### config.mk
export PLATFORM = asap7
export DESIGN_NAME = wrr_packet_arbiter_flat
export DESIGN_NICKNAME = d
export VERILOG_FILES = /design/src/rtl/wrr_packet_arbiter_if.sv /design/src/rtl/wrr_packet_arbiter.sv /design/src/flat_wrapper.sv
export SDC_FILE = /design/constraint.sdc
export NUM_CORES = 1
export LEC_CHECK = 0
export BUFFER_PORTS_ARGS = -buffer_cell BUFx2_ASAP7_75t_R
export CORE_UTILIZATION = 40
export CORNER = TC
export CTS_CLUSTER_SIZE = 25
export DETAILED_ROUTE_END_ITERATION = 8
export GPL_ROUTABILITY_DRIVEN = 0
export HOLD_SLACK_MARGIN = 15.0
export SYNTH_ARGS = -nofsm -noshare
export SYNTH_HDL_FRONTEND = slang
export SYNTH_SLANG_ARGS = --single-unit
export TNS_END_PERCENT = 50
### constraint.sdc
# times in ps, capacitances in fF
create_clock -name clk -period 640 [get_ports clk]
set_clock_uncertainty 15 [all_clocks]
set_input_delay 32 -clock clk [delete_from_list [all_inputs] [get_ports clk]]
set_output_delay 32 -clock clk [all_outputs]
set_load 5 [all_outputs]
### src/rtl/wrr_packet_arbiter_if.sv
// Handshake bundle between packet sources and the weighted round-robin arbiter.
interface wrr_packet_arbiter_if #(
    parameter int unsigned PORTS  = 8,
    parameter int unsigned WWIDTH = 4
);
    localparam int unsigned PW = $clog2(PORTS);

    logic [PORTS-1:0]        req;
    logic [PORTS-1:0]        last;
    logic [PORTS*WWIDTH-1:0] weight;
    logic                    ready;
    logic [PORTS-1:0]        grant;
    logic [PW-1:0]           grant_port;
    logic                    grant_dv;
    logic [PORTS-1:0]        port_ready;
    logic                    xfer;

    // Arbiter side
    modport slave (
        input  req, last, weight, ready,
        output grant, grant_port, grant_dv, port_ready, xfer
    );

    // Requester / downstream side
    modport master (
        output req, last, weight, ready,
        input  grant, grant_port, grant_dv, port_ready, xfer
    );
endinterface

### src/rtl/wrr_packet_arbiter.sv
// Weighted round-robin arbiter: grants whole packets, up to weight[i] packets per turn.
module wrr_packet_arbiter #(
    parameter int unsigned PORTS  = 8,
    parameter int unsigned WWIDTH = 4
) (
    input  logic                  clk,
    input  logic                  rst,
    wrr_packet_arbiter_if.slave   bus
);
    localparam int unsigned PW = $clog2(PORTS);

    typedef enum logic [0:0] {
        IDLE  = 1'b0,
        GRANT = 1'b1
    } state_e;

    state_e              state_q, state_d;
    logic [PORTS-1:0]    grant_q, grant_d;
    logic [PW-1:0]       grant_port_q, grant_port_d;
    logic                grant_dv_q, grant_dv_d;
    logic [WWIDTH-1:0]   wt_lat_q, wt_lat_d;
    logic [WWIDTH-1:0]   pkt_cnt_q, pkt_cnt_d;
    logic                at_bound_q, at_bound_d;
    logic [PORTS-1:0]    prio_ptr_q, prio_ptr_d;

    logic [PW-1:0]       ptr_idx;
    logic [PW-1:0]       win_idx;
    logic [WWIDTH-1:0]   win_weight;
    logic [WWIDTH:0]     cnt_inc;
    logic                req_g;
    logic                last_g;
    logic [PORTS-1:0]    port_ready_c;

    // Index of the one-hot priority pointer
    always_comb begin
        ptr_idx = '0;
        for (int i = 0; i < PORTS; i++) begin
            if (prio_ptr_q[i]) begin
                ptr_idx = PW'(i);
            end
        end
    end

    // First requester at or above the pointer, wrapping past the MSB
    always_comb begin
        int unsigned cand;
        cand    = 0;
        win_idx = '0;
        for (int k = PORTS - 1; k >= 0; k--) begin
            cand = int'(ptr_idx) + k;
            if (cand >= PORTS) begin
                cand = cand - PORTS;
            end
            if (bus.req[PW'(cand)]) begin
                win_idx = PW'(cand);
            end
        end
    end

    // Weight of the winner, zero treated as one packet per turn
    always_comb begin
        win_weight = '0;
        for (int i = 0; i < PORTS; i++) begin
            if (win_idx == PW'(i)) begin
                win_weight = bus.weight[i*WWIDTH +: WWIDTH];
            end
        end
        if (win_weight == '0) begin
            win_weight = WWIDTH'(1);
        end
    end

    assign req_g   = bus.req[grant_port_q];
    assign last_g  = bus.last[grant_port_q];
    assign cnt_inc = {1'b0, pkt_cnt_q} + (WWIDTH+1)'(1);

    // Next-state and registered-output logic
    always_comb begin
        state_d      = state_q;
        grant_d      = grant_q;
        grant_port_d = grant_port_q;
        grant_dv_d   = grant_dv_q;
        wt_lat_d     = wt_lat_q;
        pkt_cnt_d    = pkt_cnt_q;
        at_bound_d   = at_bound_q;
        prio_ptr_d   = prio_ptr_q;

        unique case (state_q)
            IDLE: begin
                if (|bus.req) begin
                    state_d      = GRANT;
                    grant_d      = PORTS'(1) << win_idx;
                    grant_port_d = win_idx;
                    grant_dv_d   = 1'b1;
                    wt_lat_d     = win_weight;
                    pkt_cnt_d    = '0;
                    at_bound_d   = 1'b1;
                end
            end
            GRANT: begin
                logic release_now;
                release_now = 1'b0;
                if (req_g && bus.ready) begin
                    at_bound_d = 1'b0;
                    if (last_g) begin
                        at_bound_d = 1'b1;
                        if (cnt_inc < {1'b0, wt_lat_q}) begin
                            pkt_cnt_d = pkt_cnt_q + WWIDTH'(1);
                        end else begin
                            release_now = 1'b1;
                        end
                    end
                end else if (at_bound_q && !req_g) begin
                    release_now = 1'b1;
                end
                if (release_now) begin
                    state_d    = IDLE;
                    grant_d    = '0;
                    grant_dv_d = 1'b0;
                    prio_ptr_d = {grant_q[PORTS-2:0], grant_q[PORTS-1]};
                end
            end
            default: begin
                state_d = IDLE;
            end
        endcase
    end

    // State and output registers with synchronous reset
    always_ff @(posedge clk) begin
        if (rst) begin
            state_q      <= IDLE;
            grant_q      <= '0;
            grant_port_q <= '0;
            grant_dv_q   <= 1'b0;
            wt_lat_q     <= WWIDTH'(1);
            pkt_cnt_q    <= '0;
            at_bound_q   <= 1'b1;
            prio_ptr_q   <= PORTS'(1);
        end else begin
            state_q      <= state_d;
            grant_q      <= grant_d;
            grant_port_q <= grant_port_d;
            grant_dv_q   <= grant_dv_d;
            wt_lat_q     <= wt_lat_d;
            pkt_cnt_q    <= pkt_cnt_d;
            at_bound_q   <= at_bound_d;
            prio_ptr_q   <= prio_ptr_d;
        end
    end

    assign port_ready_c   = grant_q & {PORTS{bus.ready & grant_dv_q}};
    assign bus.port_ready = port_ready_c;
    assign bus.xfer       = |(port_ready_c & bus.req);
    assign bus.grant      = grant_q;
    assign bus.grant_port = grant_port_q;
    assign bus.grant_dv   = grant_dv_q;
endmodule
### src/flat_wrapper.sv
// flat-port wrapper written by rule: the top's interface ports become plain ports
module wrr_packet_arbiter_flat 
#(
    parameter int unsigned PORTS  = 8,
    parameter int unsigned WWIDTH = 4
)
  (clk, rst, bus_req, bus_last, bus_weight, bus_ready, bus_grant, bus_grant_port, bus_grant_dv, bus_port_ready, bus_xfer);
  wrr_packet_arbiter_if #(.PORTS(PORTS), .WWIDTH(WWIDTH)) bus_i ();
  input  logic clk;
  input  logic rst;
  input wire logic [$bits(bus_i.req)-1:0] bus_req;
  input wire logic [$bits(bus_i.last)-1:0] bus_last;
  input wire logic [$bits(bus_i.weight)-1:0] bus_weight;
  input wire logic [$bits(bus_i.ready)-1:0] bus_ready;
  output wire logic [$bits(bus_i.grant)-1:0] bus_grant;
  output wire logic [$bits(bus_i.grant_port)-1:0] bus_grant_port;
  output wire logic [$bits(bus_i.grant_dv)-1:0] bus_grant_dv;
  output wire logic [$bits(bus_i.port_ready)-1:0] bus_port_ready;
  output wire logic [$bits(bus_i.xfer)-1:0] bus_xfer;
  assign bus_i.req = bus_req;
  assign bus_i.last = bus_last;
  assign bus_i.weight = bus_weight;
  assign bus_i.ready = bus_ready;
  assign bus_grant = bus_i.grant;
  assign bus_grant_port = bus_i.grant_port;
  assign bus_grant_dv = bus_i.grant_dv;
  assign bus_port_ready = bus_i.port_ready;
  assign bus_xfer = bus_i.xfer;
  wrr_packet_arbiter #(.PORTS(PORTS), .WWIDTH(WWIDTH)) u_core (.clk(clk), .rst(rst), .bus(bus_i));
endmodule
After elaboration in Yosys (flattened, before gate mapping)
Index checks and enable logic that the tools add are counted.
- flip-flop bits (word level): 30
- input port bits: 51
- output and inout port bits: 21
- word-level logic and storage cells: 146
- add/sub/neg operators: 17
- order comparisons: 18
- eq/ne operators: 12
- shift operators: 1
- mux-type cells: 74
- bitwise logic cells: 4
- reduce and logical (&&, ||, !) cells: 12
- operators with widths (kind ; number):
    $mux W3 ; 20
    $mux W4 ; 13
    $lt A3 B4 Y1 const B ; 9
    $bmux W1 S3 ; 10
    $ge A4 B4 Y1 const B ; 7
    $sub A3 B1 Y3 const B ; 8
    $mux W1 ; 22
    $add A3 B3 Y4 const B ; 4
    $and A8 B8 Y8 ; 2
    $mux W8 ; 2
    $pmux W8 S2 ; 1
    $reduce_or A8 Y1 ; 2
    $eq A3 B3 Y1 const B ; 4
    $add A3 B2 Y4 const B ; 2
    $ne A2 B2 Y1 const B ; 4
    $pmux W4 S2 ; 1
    $reduce_and A2 Y1 ; 4
    $shl A1 B3 Y8 const A ; 1
    $eq A3 B2 Y1 const B ; 2
    $pmux W1 S2 ; 3
    $add A4 B1 Y5 const B ; 1
    $lt A5 B4 Y1 ; 1
    $add A3 B1 Y4 const B ; 1
    $add A4 B1 Y4 const B ; 1
    other kinds (11) ; 13

Longest topological paths before layout
Gate-level depths: netlist of run 1.
- word-level depth: 31
- depth in mapped cells: 18
- gate-level depth less buffers: 14

Worst setup path before layout of run 1
No wires, ideal clock.
- kind: register to register
- from: reg u_core.prio_ptr_q[6]
- to: reg u_core.wt_lat_q[0]
- library setup time: 17.7 ps
- arrival time: 540.5 ps
- required time: 607.3 ps
- path slack: 66.8 ps
- cell stages (with the launch flop): 18
- clock period less this slack: 573.2 ps
- cells stage by stage: DFFHQNx1 > BUFx6f > INVx4 > OA21x2 > BUFx6f > OA211x2 > OA33x2 > OA211x2 > OA211x2 > AO32x1 > OR4x1 > OA21x2 > BUFx6f > NAND2x1 > AO21x1 > AND4x1 > AND4x1 > OR3x1
- cells in the longest elaborated chain, start to end: 26
- RTL lines (element ; RTL line ; text):
    from (decl) ; wrr_packet_arbiter.sv:24 ; logic [PORTS-1:0] prio_ptr_q, prio_ptr_d;
    from (signal assigned) ; wrr_packet_arbiter.sv:148 ; prio_ptr_q <= prio_ptr_d;
    $mux W3 * (2 in a row) ; wrr_packet_arbiter.sv:38 ; if (prio_ptr_q[i]) begin
    $add A3 B3 Y4 ; wrr_packet_arbiter.sv:50 ; cand = int'(ptr_idx) + k;
    $ge A4 B4 Y1 / $sub A3 B1 Y3 (equally long branches) ; wrr_packet_arbiter.sv:51, wrr_packet_arbiter.sv:52 ;
    $mux W3 ; wrr_packet_arbiter.sv:51 ; if (cand >= PORTS) begin
    $bmux W1 S3 ; wrr_packet_arbiter.sv:54 ; if (bus.req[PW'(cand)]) begin
    $mux W1 (not written as such) ; wrr_packet_arbiter.sv:54 ;
    $mux W3 (7 in a row) ; wrr_packet_arbiter.sv:54 ;
    $mux W3 * ; wrr_packet_arbiter.sv:54 ;
    $logic_not A3 Y1 ; wrr_packet_arbiter.sv:64 ; if (win_idx == PW'(i)) begin
    $mux W4 (7 in a row) ; wrr_packet_arbiter.sv:64 ;
    $mux W4 * ; wrr_packet_arbiter.sv:64 ;
    $logic_not A4 Y1 ; wrr_packet_arbiter.sv:68 ; if (win_weight == '0) begin
    $mux W4 * ; wrr_packet_arbiter.sv:68 ;
    to (signal assigned) ; wrr_packet_arbiter.sv:145 ; wt_lat_q <= wt_lat_d;
    to (decl) ; wrr_packet_arbiter.sv:21 ; logic [WWIDTH-1:0] wt_lat_q, wt_lat_d;
Mark *: on every way between the ends. The rest lies on a longest branch, timed or not. The select of a mux whose other input is x is not followed.
A chain may end at the register's enable or synchronous reset.

Worst setup path after layout of run 1
Same ends and word-level chain as after synthesis.

==> results of run 1 <==
worst register-to-register path: stages, from the launching register on:
cell	delay, ps
DFFHQNx1	86
INVx4	16
OA21x2	40
OA211x2	54
OA33x2	43
OA211x2	46
OA211x2	44
AO32x1	31
OR4x1	41
OA21x2	48
AND2x2	36
OAI21x1	11
AND5x1	47
AND4x1	32
OR3x1	16
worst paths after layout:
check                                                        from                         endpoint  slack [ps]  cells past startpoint
worst max-delay path            u_core.prio_ptr_q[6]$_SDFFE_PP0P_  u_core.wt_lat_q[0]$_SDFFE_PP1P_          23                     14
worst min-delay path                                          rst  u_core.wt_lat_q[1]$_SDFFE_PP0P_          30                      5
worst max register to register  u_core.prio_ptr_q[6]$_SDFFE_PP0P_  u_core.wt_lat_q[0]$_SDFFE_PP1P_          23                     14
worst min register to register    u_core.wt_lat_q[1]$_SDFFE_PP0P_  u_core.wt_lat_q[1]$_SDFFE_PP0P_          48                      1
cells in the final DEF (no fill, tap or decap), types with 6 or more instances in the layout:
cell type,count
AND3x1,31
OA211x2,35
OA21x2,22
BUFx2,76
AOI211x1,6
OR4x1,6
AO21x1,25
AND2x2,34
AND4x1,6
AO221x1,8
OAI21x1,14
BUFx3,6
NAND2x1,33
OR3x1,37
AO32x1,14
AO22x1,6
NOR2x1,9
INVx1,37
DFFHQNx1,29
kinds of logic after synthesis:
logic type	count (synthesis)	share of synthesized area
AOI/OAI and AO/OA	148	0.383
xor gates and xnor gates	5	0.0174
adders and majority gates	1	0.00284
buffers and inverters	58	0.0739
DFF	29	0.183
and+or+nand+nor	171	0.340
repair_timing:
action / in CTS / in global routing
setup buffers: 0 / 0
hold buffers: 4 / 0
hold endpoints to repair: 3 / 0
state kept, by name (all words and copies together) (netlist names):
register and flops:
u_core.at_bound_q 1, u_core.bus.grant 8, u_core.bus.grant_dv 1, u_core.bus.grant_port 3, u_core.pkt_cnt_q 4, u_core.prio_ptr_q 7, u_core.state_q 1, u_core.wt_lat_q 4
metal layers:
layer  GRT usage  routed length [um]
M7             0                   0
M4        0.0400                 163
M5        0.0204                  29
M2         0.226                 506
M3         0.172                 565
M6             0                   0
final cells by class:
class	instances	area [um2]	share of cell area
multi-input combinational	325	34.3	0.642
sequential	29	8.46	0.158
timing repair buffer	81	5.99	0.112
tap	78	2.27	0.0426
inverter	38	1.71	0.0319
clock buffer	7	0.700	0.0131
per-stage QoR:
stage	hold WS [ps]	instance area [um2]	utilization	std cells
final	30.2	53.4	0.474	558
after global routing	32.4	53.4	0.474	558
after detailed placement	40.1	52.4	0.466	547
after global placement	40.5	52.4	0.466	547
after floorplan	12.7	46.1	-	412
after CTS	29.8	53.4	0.474	558
==> run metrics, run 1 <==
later-pin clock latency in the skew report=54 ps; status=complete, no violations; drt first-iter violations=168; Core Region=113 um2; Seq/Total Area, Yosys=0.183; CTS root buf=BUFx4; Area growth syn-to-layout=15.7%; CP top delay family=compound AO/OA/AOI/OAI gates; H-tree levels=2; WP data arrival=644 ps; largest cells by area after synthesis=DFFHQNx1 18%, OA211x2 8.8%, OR3x1 7.0%; Setup TNS Final=0 ps; post-synth top area cell=DFFHQNx1; Final ANT Viol Nets=0; critical path's largest stage delay=86 ps; RSZ-0062 raised after global routing=no; CTS Buf Count=5; final net count=531; crit path launch type=flip-flop; chip width=12.7 um; share of layout cells above drive strength 1=0.419; CTS resizes=0; final setup violation count=0; first-pass GRT wire length=1990 um; Least-Margin Pin Slew=122 ps; vias per cell=7.88; All-Layer GR Usage=0.0935; crit-path cells=INVx4, OA21x2, OA211x2, OA33x2, OA211x2, OA211x2, AO32x1, OR4x1, OA21x2, AND2x2, OAI21x1, AND5x1, AND4x1, OR3x1; Die Area=162 um2; largest net degree at the start of global routing=19; max-cap viol count=0; Max FO, Critical Path=17; DP HPWL=987 um; Hold Crit Class=primary input to flip-flop; post-layout min period=617 ps; Top Ports=72; clock sinks=29; Pre-antenna DRT Iters=4; FILL cells=616; YS warnings=1; DRT Wirelength=1270 um; drc violations=0; Max transition margin=0.619; Synth top area share=0.183; fin crit share=0.964; final hold vios=0; routed length per placed instance=2.27 um; die height=12.7 um; cell mode on critical path=OA211x2; Clock Pin Slew Worst Setup and Hold Paths=19 ps; Cell Rows=39; Slowest cell on crit path=DFFHQNx1; Post-synth top flop=DFFHQNx1; CTS tree=done; Netlist cell types=38; critical path type=flip-flop to flip-flop; gr ovfl total=0; Place WS=27.5 ps; Slew Limit Fails=0; Post-synth top cells=37 x INVx1, 37 x OR3x1, 35 x OA211x2; syn avg cell area=0.112 um2; WP data required=667 ps; Synth async-reset ratio=0; ant diodes=0; Post-Syn Nets=463; Buffers on Ports=71; setup ws final=23.1 ps; clk buf depth=2; synthesized area=46.1 um2; Synth Register Bits=29; vias in the first global route=3,979; Crit. End Element=flip-flop; worst path bufs/invs=1; via count=4,395; fmax=1620 MHz; Synth Instances=412; Initial Util=0.410
Power of run 1 is left out: the tool's default activity adds up to more than one toggle a clock period on the data nets, which glitch-free logic cannot reach.
==> run 2: changes to the inputs <==
--- a/config.mk
+++ b/config.mk
@@ -6,12 +6,14 @@
 export NUM_CORES = 1
 export LEC_CHECK = 0
 export BUFFER_PORTS_ARGS = -buffer_cell BUFx2_ASAP7_75t_R
-export CORE_UTILIZATION = 40
+export CORE_UTILIZATION = 50
 export CORNER = TC
 export CTS_CLUSTER_SIZE = 25
 export DETAILED_ROUTE_END_ITERATION = 8
 export GPL_ROUTABILITY_DRIVEN = 0
 export HOLD_SLACK_MARGIN = 15.0
+export PLACE_DENSITY = 0.75
+export RECOVER_POWER = 100
 export SYNTH_ARGS = -nofsm -noshare
 export SYNTH_HDL_FRONTEND = slang
 export SYNTH_SLANG_ARGS = --single-unit
==> run 2 against run 1 <==
Net effect:
- via count is 0.25% lower
- cell count shrank 1.6%
- non-clock buffer count fell by 2
- count of clock-buffer cells in the layout increased by 1
==> run metrics, run 2 (same netlist as run 1, synthesis figures left out) <==
Top Ports=72; CTS tree=done; fin crit share=0.968; Slew Limit Fails=0; WP data arrival=643 ps; crit path launch type=flip-flop; CTS resizes=0; final setup violation count=0; drt first-iter violations=117; WL M2=452 um; Initial Util=0.511; commonest non-fill, non-tap cell in the layout=BUFx2; clock sinks=29; Least-Margin Pin Slew=119 ps; max-cap viol count=0; chip width=11.6 um; vias per cell=7.99; final net count=529; routed length per placed instance=2.17 um; # hold bufs at CTS=4; final hold vios=0; CP top delay family=compound AO/OA/AOI/OAI gates; largest net degree at the start of global routing=19; WP data required=663 ps; Area growth syn-to-layout=15.2%; DRT Wirelength=1190 um; later-pin clock latency in the skew report=51 ps; Die Area=135 um2; drc violations=0; Core Region=90.3 um2; max FFs per register=8; critical path's largest stage delay=88 ps; WL M4=174 um; first-pass GRT wire length=1860 um; RSZ-0062 raised after global routing=no; H-tree levels=2; crit-path cells=INVx4, OA21x2, OA211x2, OA33x2, OA211x2, OA211x2, AO32x1, OR4x1, OA21x2, AND2x2, OAI21x1, AND5x1, AND4x1, OR3x1; CTS root buf=BUFx2; status=complete, no violations; critical path type=flip-flop to flip-flop; Hold Crit Class=primary input to flip-flop; Max transition margin=0.627; ant diodes=0; DP HPWL=923 um; post-layout min period=620 ps; Slowest cell on crit path=DFFHQNx1; DR top layer=M5; Final ANT Viol Nets=0; All-Layer GR Usage=0.104; commonest cells after routing, fill and taps aside=81 x BUFx2, 37 x INVx1, 37 x OR3x1, 35 x OA211x2, 34 x AND2x2; Buffers on Ports=71; Pre-antenna DRT Iters=4; M3 routed WL=547 um; fin util=0.588; via count=4,384; cell mode on critical path=OA211x2; Crit. End Element=flip-flop; clk buf depth=2; Post CTS Setup Buffer Count=0; worst path bufs/invs=1; Max FO, Critical Path=17; Clock Pin Slew Worst Setup and Hold Paths=28 ps; die height=11.6 um; Setup TNS Final=0 ps; fmax=1610 MHz; share of layout cells above drive strength 1=0.418; CTS Buf Count=5; gr ovfl total=0; Cell Rows=35; vias in the first global route=3,816
run 2: final timing paths:
path	from	end	slack (ps)	cells past startpoint
min	rst	u_core.wt_lat_q[1]$_SDFFE_PP0P_	31	5
max	u_core.prio_ptr_q[6]$_SDFFE_PP0P_	u_core.wt_lat_q[0]$_SDFFE_PP1P_	20	14
max reg2reg	u_core.prio_ptr_q[6]$_SDFFE_PP0P_	u_core.wt_lat_q[0]$_SDFFE_PP1P_	20	14
min reg2reg	u_core.wt_lat_q[1]$_SDFFE_PP0P_	u_core.wt_lat_q[1]$_SDFFE_PP0P_	49	1
run 2: worst reg2reg max path, delay by kind of cell, from the launching register on:
kind | cells | stage delay [ps]
simple gates | 5 | 171
compound gates | 8 | 320
flops | 1 | 88
buf+inv | 1 | 16
run 2: layer usage:
| layer | GRT usage | vias up |
|---|---|---|
| M3 | 0.199 | 358 |
| M2 | 0.258 | 2325 |
| M1 | - | 1679 |
| M7 | 0 | - |
| M6 | 0 | 0 |
| M5 | 0.0129 | 0 |
| M4 | 0.0369 | 22 |
run 2: final cells by class:
class | count | area, um2
clock buffer | 8 | 0.846
inverter | 38 | 1.71
sequential | 29 | 8.46
timing repair buffer | 79 | 5.82
tap | 70 | 2.04
multi-input combinational | 325 | 34.3
fill | 525 | 37.2
run 2: through the flow:
step / instances / instance area (um2) / hold WS (ps) / worst slack (ps)
floorplan: 412 / 46.1 / 12.7 / 66.8
global placement: 537 / 52.0 / 39.9 / 35.6
detailed placement: 537 / 52.0 / 38.7 / 27.1
CTS: 549 / 53.1 / 29.9 / 26.5
global route: 549 / 53.1 / 31.5 / 9.35
finish: 549 / 53.1 / 30.8 / 20.3
Power of run 2 is left out for the same reason.
==> run 3: changes to the inputs <==
--- a/config.mk
+++ b/config.mk
@@ -5,14 +5,14 @@
 export SDC_FILE = /design/constraint.sdc
 export NUM_CORES = 1
 export LEC_CHECK = 0
-export BUFFER_PORTS_ARGS = -buffer_cell BUFx2_ASAP7_75t_R
 export CORE_UTILIZATION = 50
 export CORNER = TC
 export CTS_CLUSTER_SIZE = 25
 export DETAILED_ROUTE_END_ITERATION = 8
+export DONT_BUFFER_PORTS = 1
 export GPL_ROUTABILITY_DRIVEN = 0
 export HOLD_SLACK_MARGIN = 15.0
-export PLACE_DENSITY = 0.75
+export PLACE_DENSITY = 0.68
 export RECOVER_POWER = 100
 export SYNTH_ARGS = -nofsm -noshare
 export SYNTH_HDL_FRONTEND = slang
==> run 3 against run 2 <==
Net effect:
- final area shrank 9.9%
- setup slack got worse by 2.3 ps
- via count decreased by 4.2%
- critical path depth is the same
- core utilization decreased by 5.8 points
- maximum frequency fell by 0.37%
- non-clock buffer count decreased by 68
- wire length is 1.0% lower
- sequential cell count unchanged
==> run metrics, run 3 (same netlist as run 1, synthesis figures left out) <==
status=complete, no violations; Cells after DPL=466; Pre-antenna DRT Iters=4; M4 Use GR=0.0446; Cell Rows=35; max FFs per register=8; FILL cells=474; commonest cells after routing, fill and taps aside=37 x INVx1, 37 x OR3x1, 35 x OA211x2, 34 x AND2x2, 33 x NAND2x1; Least-Margin Pin Slew=124 ps; chip width=11.6 um; Buffers on Ports=0; final net count=461; Top Ports=72; Layout Cells excl Fill=480; drt first-iter violations=193; clk buf depth=2; WP data arrival=644 ps; via count=4,201; grt peak-use layer=M2; CTS Buf Count=5; Post CTS Setup Buffer Count=0; later-pin clock latency in the skew report=49 ps; worst path bufs/invs=1; vias per cell=8.75; Crit. End Element=flip-flop; WP data required=662 ps; critical path's largest stage delay=88 ps; GRT M3 Usage=0.195; Slowest cell on crit path=DFFHQNx1; final setup violation count=0; vias in the first global route=3,641; largest net degree at the start of global routing=19; DRT Wirelength=1180 um; fin crit share=0.972; M2 global-route usage=0.258; CTS root buf=BUFx2; Die Area=135 um2; first-pass GRT wire length=1880 um; gr ovfl total=0; cell mode on critical path=OA211x2; Area growth syn-to-layout=3.79%; DP HPWL=909 um; Hold Crit Class=primary input to flip-flop; Slew Limit Fails=0; post-layout min period=622 ps; Max transition margin=0.612; max-cap viol count=0; drc violations=0; CTS tree=done; crit-path cells=INVx4, OA21x2, OA211x2, OA33x2, OA211x2, OA211x2, AO32x1, OR4x1, OAI21x1, AND3x1, AOI21x1, AND4x1, NAND2x1, OA211x2; routed length per placed instance=2.46 um; die height=11.6 um; Core Region=90.3 um2; fmax=1610 MHz; Final ANT Viol Nets=0; RSZ-0062 raised after global routing=no; Setup TNS Final=0 ps; H-tree levels=2; share of layout cells above drive strength 1=0.320; critical path type=flip-flop to flip-flop; final hold vios=0; Max FO, Critical Path=17; ant diodes=0; CTS resizes=0; All-Layer GR Usage=0.105; Clock Pin Slew Worst Setup and Hold Paths=27 ps; clock sinks=29; crit path launch type=flip-flop; Initial Util=0.511; CP top delay family=compound AO/OA/AOI/OAI gates
==> run 3: changes by cell type in the layout (fill, tap and decap cells not counted) <==
cell,previous run,this run
BUFx10,2,0
BUFx4f,0,1
BUFx2,81,13
==> run 3: stage by stage <==
step | util | cell area [um2] | hold WS [ps] | setup WS, ps
floorplan | - | 46.1 | 12.7 | 66.8
global placement | 0.518 | 46.8 | 14.8 | 32.7
detailed placement | 0.518 | 46.8 | 14.3 | 25.8
CTS | 0.530 | 47.9 | 16.4 | 25.2
global route | 0.530 | 47.9 | 17.1 | 5.32
finish | 0.530 | 47.9 | 18.4 | 17.9
==> run 3: final timing paths <==
path	startpoint	to	slack (ps)	cells past startpoint
hold / removal	bus_weight[28]	u_core.wt_lat_q[0]$_SDFFE_PP1P_	18	3
setup reg to reg	u_core.prio_ptr_q[6]$_SDFFE_PP0P_	u_core.wt_lat_q[2]$_SDFFE_PP0P_	18	14
hold reg to reg	u_core.wt_lat_q[1]$_SDFFE_PP0P_	u_core.wt_lat_q[1]$_SDFFE_PP0P_	64	2
setup / recovery	u_core.prio_ptr_q[6]$_SDFFE_PP0P_	u_core.wt_lat_q[2]$_SDFFE_PP0P_	18	14
==> run 3: layout make-up <==
class	count	area, um2	share of cell area
clock buffer	7	0.554	0.0116
inverter	38	1.71	0.0356
multi-input combinational	325	34.3	0.716
sequential	29	8.46	0.177
tap	70	2.04	0.0426
timing repair buffer	11	0.860	0.0180
==> run 3: metal layers <==
metal	wire (um)	part of all wire
M2	433	0.37
M3	529	0.45
M4	187	0.16
M5	30	0.025
M6	0	0
M7	0	0
==> run 3: repair_timing <==
action	in CTS	in global routing
hold buffers	7	0
endpoints found under the setup margin	0	0
endpoints found under the hold margin	3	0
==> run 3: tightest hold or removal path, delay by kind of cell <==
kind	cells	cell delay, ps
compound gates	2	39
simple gates	1	27
Power of run 3 is left out for the same reason.
